### src/rtl/seq_sync_pkg.sv
// Shared types and helpers for the serial frame-sync controller.
package seq_sync_pkg;

  typedef enum logic [1:0] {
    HUNT   = 2'd0,
    VERIFY = 2'd1,
    LOCK   = 2'd2
  } sync_state_t;

  // Width of a counter that must hold 0..n-1; never narrower than one bit.
  function automatic int pos_width(input int n);
    return (n > 2) ? $clog2(n) : 1;
  endfunction

endpackage

### src/rtl/seq_match_shreg.sv
// Serial pattern matcher: history shift register, fill counter and comparator.
module seq_match_shreg #(
  parameter int               PAT_W   = 4,
  parameter logic [PAT_W-1:0] PATTERN = 4'b0110
) (
  input  logic clk,
  input  logic rst,
  input  logic x,
  input  logic en,
  output logic match
);

  localparam int             FW       = $clog2(PAT_W);
  localparam logic [FW-1:0]  FILL_MAX = FW'(PAT_W - 1);

  logic [PAT_W-2:0] sh;
  logic [FW-1:0]    fill;
  logic [PAT_W-1:0] win;

  assign win = {sh, x};

  // The fill guard keeps the zeroed history from completing a pattern after reset.
  assign match = en && (win == PATTERN) && (fill == FILL_MAX);

  always_ff @(posedge clk or posedge rst) begin
    if (rst) begin
      sh   <= '0;
      fill <= '0;
    end else if (en) begin
      sh <= win[PAT_W-2:0];
      if (fill != FILL_MAX) fill <= fill + 1'b1;
    end
  end

endmodule

### src/rtl/seq_frame_sync_ctrl.sv
// Frame-sync controller: hunts for the sync word, verifies its period,
// holds lock with miss tolerance and strobes out payload bits.
module seq_frame_sync_ctrl
  import seq_sync_pkg::*;
#(
  parameter int               PAT_W     = 4,
  parameter logic [PAT_W-1:0] PATTERN   = 4'b0110,
  parameter int               FRAME_LEN = 16,
  parameter int               LOCK_CNT  = 2,
  parameter int               MISS_CNT  = 2
) (
  input  logic                                  clk,
  input  logic                                  rst,
  input  logic                                  x,
  input  logic                                  en,
  output logic                                  locked,
  output logic                                  sync_pulse,
  output logic                                  data_out,
  output logic                                  data_valid,
  output logic [$clog2(FRAME_LEN-PAT_W)-1:0]    bit_idx
);

  localparam int             PW       = pos_width(FRAME_LEN);
  localparam int             IW       = $clog2(FRAME_LEN - PAT_W);
  localparam int             HW       = $clog2(LOCK_CNT + 1);
  localparam int             MW       = $clog2(MISS_CNT + 1);
  localparam logic [PW-1:0]  POS_LAST = PW'(FRAME_LEN - 1);
  localparam logic [PW-1:0]  PAY_LAST = PW'(FRAME_LEN - PAT_W);
  localparam logic [HW-1:0]  LOCK_N   = HW'(LOCK_CNT);
  localparam logic [MW-1:0]  MISS_N   = MW'(MISS_CNT);

  sync_state_t   state, state_nxt;
  logic [PW-1:0] pos, pos_nxt;
  logic [HW-1:0] hits, hits_nxt, hits_inc;
  logic [MW-1:0] misses, misses_nxt, misses_inc;
  logic          sync_nxt, valid_nxt, at_check, match;

  seq_match_shreg #(
    .PAT_W   (PAT_W),
    .PATTERN (PATTERN)
  ) u_match (
    .clk   (clk),
    .rst   (rst),
    .x     (x),
    .en    (en),
    .match (match)
  );

  assign at_check   = (pos == POS_LAST);
  assign hits_inc   = hits + 1'b1;
  assign misses_inc = misses + 1'b1;

  always_comb begin
    state_nxt  = state;
    pos_nxt    = pos;
    hits_nxt   = hits;
    misses_nxt = misses;
    sync_nxt   = 1'b0;
    valid_nxt  = 1'b0;
    if (en) begin
      pos_nxt = at_check ? '0 : pos + 1'b1;
      case (state)
        HUNT: begin
          if (match) begin
            state_nxt = VERIFY;
            pos_nxt   = '0;
            hits_nxt  = HW'(1);
            sync_nxt  = 1'b1;
          end
        end
        VERIFY: begin
          if (at_check) begin
            if (match) begin
              sync_nxt = 1'b1;
              hits_nxt = hits_inc;
              if (hits_inc == LOCK_N) begin
                state_nxt  = LOCK;
                misses_nxt = '0;
              end
            end else begin
              state_nxt = HUNT;
              hits_nxt  = '0;
            end
          end
        end
        LOCK: begin
          // A check point always lands on pos 0, so it can never qualify as payload.
          valid_nxt = (pos_nxt != '0) && (pos_nxt <= PAY_LAST);
          if (at_check) begin
            if (match) begin
              sync_nxt   = 1'b1;
              misses_nxt = '0;
            end else if (misses_inc == MISS_N) begin
              state_nxt  = HUNT;
              misses_nxt = '0;
              hits_nxt   = '0;
            end else begin
              misses_nxt = misses_inc;
            end
          end
        end
        default: state_nxt = HUNT;
      endcase
    end
  end

  always_ff @(posedge clk or posedge rst) begin
    if (rst) begin
      state      <= HUNT;
      pos        <= '0;
      hits       <= '0;
      misses     <= '0;
      locked     <= 1'b0;
      sync_pulse <= 1'b0;
      data_valid <= 1'b0;
      data_out   <= 1'b0;
      bit_idx    <= '0;
    end else begin
      state      <= state_nxt;
      pos        <= pos_nxt;
      hits       <= hits_nxt;
      misses     <= misses_nxt;
      locked     <= (state_nxt == LOCK);
      sync_pulse <= sync_nxt;
      data_valid <= valid_nxt;
      if (valid_nxt) begin
        data_out <= x;
        bit_idx  <= IW'(pos_nxt - 1'b1);
      end
    end
  end

endmodule

### config.mk
export PLATFORM = asap7
export DESIGN_NAME = seq_frame_sync_ctrl
export DESIGN_NICKNAME = d
export VERILOG_FILES = /design/src/rtl/seq_sync_pkg.sv /design/src/rtl/seq_match_shreg.sv /design/src/rtl/seq_frame_sync_ctrl.sv
export SDC_FILE = /design/constraint.sdc
export NUM_CORES = 1
export LEC_CHECK = 0
export ABC_AREA = 1
export BUFFER_PORTS_ARGS = -buffer_cell BUFx2_ASAP7_75t_R
export CORE_MARGIN = 0.75
export CORE_UTILIZATION = 45
export CORNER = TC
export DETAILED_ROUTE_END_ITERATION = 6
export GPL_TIMING_DRIVEN = 0
export SYNTH_ARGS = -nofsm -noshare
export SYNTH_HDL_FRONTEND = slang
export SYNTH_SLANG_ARGS = --single-unit
export TNS_END_PERCENT = 10
### constraint.sdc
# times in ps, capacitances in fF
create_clock -name clk -period 350 [get_ports clk]
set_input_delay 70 -clock clk [delete_from_list [all_inputs] [get_ports clk]]
set_output_delay 70 -clock clk [all_outputs]
set_load 0.5 [all_outputs]
==> results.md <==
* Hold_buf cts at 0
* Placed cell count at 220
* Max clock buf depth at 2
* Core footprint at between 40 and 50 um2
* Starting Density at a little under half
* Die height at 8.06 um
* FF+latch count, synth at 23
* Slew Viols, Final at 0
* Final cell count without fillers at 224
* Most used DFF post-synth: DFFASRHQNx1
* Latest clock arrival within the worst-skew pair at around 49 ps
* Worst-path clk slew at 40 ps
* Place WS at a little over 70 ps
* Sink Count at 23
* Most common cell in the netlist: INVx1
* Clk_skew at 4.25 ps
* RSZ-0062 raised after global routing: false
* Die X-Extent at a little over 8 um
* Critical Path RT at between 300 and 400 ps
* Final Setup Violations at 0
* Synth Warn # at 1
* Area Overhead vs Synth at 18.1%
* GR Util All Layers at 6.08%
* CP arrival at approximately 320 ps
* DR DRC count at 0
* Worst Setup SP: state[0]
* Antenna-violating nets left at 0
* Top cells by count, synth: INVx1, DFFASRHQNx1, NOR2x1
* Pin count of the biggest net entering global routing at 24
* Yosys cell types at 28
* Die area at around 65 um2
* Asr flop ratio synth at 100%
* Cell Pwr Density at between 10000 and 15000 mW/mm2
* Vias per cell at 5.23
* Critical path type: reg2reg
* Ranking of synthesized cells by area: DFFASRHQNx1, NOR2x1, AO21x1
* Post-layout nets at around 180
* Hpwl dp at 221 um
* Gr ovfl total at 0
* Final Util at between 50% and 60%
* Hold_sp: x
* Synth area leader: DFFASRHQNx1
* Critical path endpoint category: flop
* Setup tns final at 0 ps
* Worst Hold Class: in2reg
* Sequential-to-total area share from yosys stat at 45.0%
* Root buf cell: BUFx2
* Vias at between 1k and 1.5k
* CTS tree: done
* Actual slew at the worst max-slew pin at ~190 ps
* Post CTS Setup Buffer Count at 0
* Post-DR wirelength/cell at ~1.2 um
* Placement Rows at 24
* Leak pwr at 13.8 nW
* Register area at about 8.7 um2
* Worst R2R Start: state[0]
* Final worst slack at 65.9 ps
* Fin crit share at slightly above 80%
* Period minus WS final at ~280 ps
* Routability cong. at roughly 0.5
* Vias in the first global route at roughly 1.2k
* Fin. Hold Viols at 0
* Synth top area share at about 45%
* Status: finished, final reports clean
* FF-to-FF setup slack at approximately 66 ps
* I/O Pins at 12
* FMAX at around 3500 MHz
* Total power at around 0.34 mW
* First-pass GRT wire length at slightly above 500 um
* 1st-iter DRT viols at 32
* Worst setup SP type: flop
* Area taken by multi-input logic gates at a little over 9 um2
* Ratio of cells with drive above 1 in the final layout at a little under a quarter
* Antenna cells at 0
* Number of max-cap violations at 0
* Slew HR at between 40% and 50%
* Num CTS Buffers at 3
* Max IR drop VDD at approximately 2700 uV
* Crit path max fanout at 8
* Initial DRT Pass Iterations at 3
* Fillcell total at ~230
* H-tree levels at 1
* IO buf count at 10
* Cells after Synth at 140
* CTS resizes at 0
* Synthesized area per cell at approximately 0.14 um2
* Final WL at between 200 and 300 um
* Mapped Area at between 15 and 20 um2
[layout make-up]
| class | instances | area share [%] |
|---|---|---|
| inverter | 28 | 5.54 |
| tap | 48 | 6.11 |
| sequential | 23 | 38.1 |
| timing repair buffer | 10 | 3.18 |
| buffer | 3 | 1.27 |
| multi-input combinational | 85 | 39.6 |
| tie | 23 | 4.39 |
| clock buffer | 4 | 1.85 |
[registers in the layout, indices dropped and copies added, names as in the netlist, 2 cells and up]
name          cells
hits              2
misses            2
state             2
pos               4
u_match.sh        3
u_match.fill      2
bit_idx           4
[path summary, 6_finish.rpt]
| path | to | cells after the start |
|---|---|---|
| worst max-delay path | bit_idx[2] | 8 |
| worst min-delay path | u_match.sh[0] | 2 |
| worst max register to register | bit_idx[2] | 8 |
| worst min register to register | misses[1] | 1 |
| max in group asynchronous | u_match.sh[2] | 2 |
| min in group asynchronous | bit_idx[0] | 2 |
[metal layers]
metal  global-route usage [%]  up-vias  wire length, um
M1                          -      479                -
M2                       13.8      655              118
M3                       12.2       26              141
M4                       1.58       11               10
M5                       1.93        0                7
M6                          0        0                0
M7                          0        -                0
[power breakdown]
part           switching (mW)  internal, mW  total, mW
clock                  0.0239        0.0208     0.0447
sequential             0.0220         0.109      0.131
combinational          0.0868        0.0740      0.161
total                   0.133         0.204      0.336
[cells in the final DEF, fill, tap and decap left out]
| cell type | synthesis | layout |
|---|---|---|
| BUFx2 | 2 | 15 |
| NAND2x1 | 11 | 11 |
| NAND3x1 | 1 | 1 |
| OR3x1 | 5 | 5 |
| NOR2x1 | 14 | 14 |
| BUFx6f | 1 | 1 |
| TIEHIx1 | 1 | 23 |
| NAND2x2 | 2 | 2 |
| OAI21x1 | 6 | 6 |
| AO21x1 | 13 | 13 |
| OAI22x1 | 1 | 1 |
| NOR3x2 | 1 | 1 |
| XOR2x2 | 1 | 1 |
| OA21x2 | 2 | 2 |
| OR2x2 | 1 | 1 |
| AND2x4 | 1 | 1 |
| BUFx10 | 0 | 1 |
| NOR2x2 | 2 | 2 |
| OA211x2 | 2 | 2 |
| XOR2x1 | 2 | 2 |
| AND3x1 | 2 | 2 |
| NAND3x2 | 1 | 1 |
| INVx2 | 1 | 1 |
| AND2x2 | 9 | 9 |
| INVx1 | 26 | 26 |
| AOI211x1 | 1 | 1 |
| DFFASRHQNx1 | 23 | 23 |
| INVx3 | 1 | 1 |
| AOI21x1 | 7 | 7 |
[per-stage QoR]
step                hold slack (ps)  area, um2
CTS                            39.8       22.9
global placement               55.1       22.5
finish                         40.8       22.9
global route                   36.9       22.9
floorplan                      53.5       20.4
detailed placement             56.4       22.5
[critical path: stages (launching register included)]
cell	delay, ps
DFFASRHQNx1	86
INVx1	27
NOR2x1	23
INVx1	25
OR3x1	20
BUFx2	31
INVx2	18
AND2x2	25
AOI21x1	11
[logic make-up after synthesis]
family	synth area share (%)
buffers and inverters	8.05
flip-flops	45.0
AND/OR/NAND/NOR	26.5
other	0.226
XOR/XNOR	2.63
AO/OA/AOI/OAI	17.6
(Power assumes the default switching activity.)
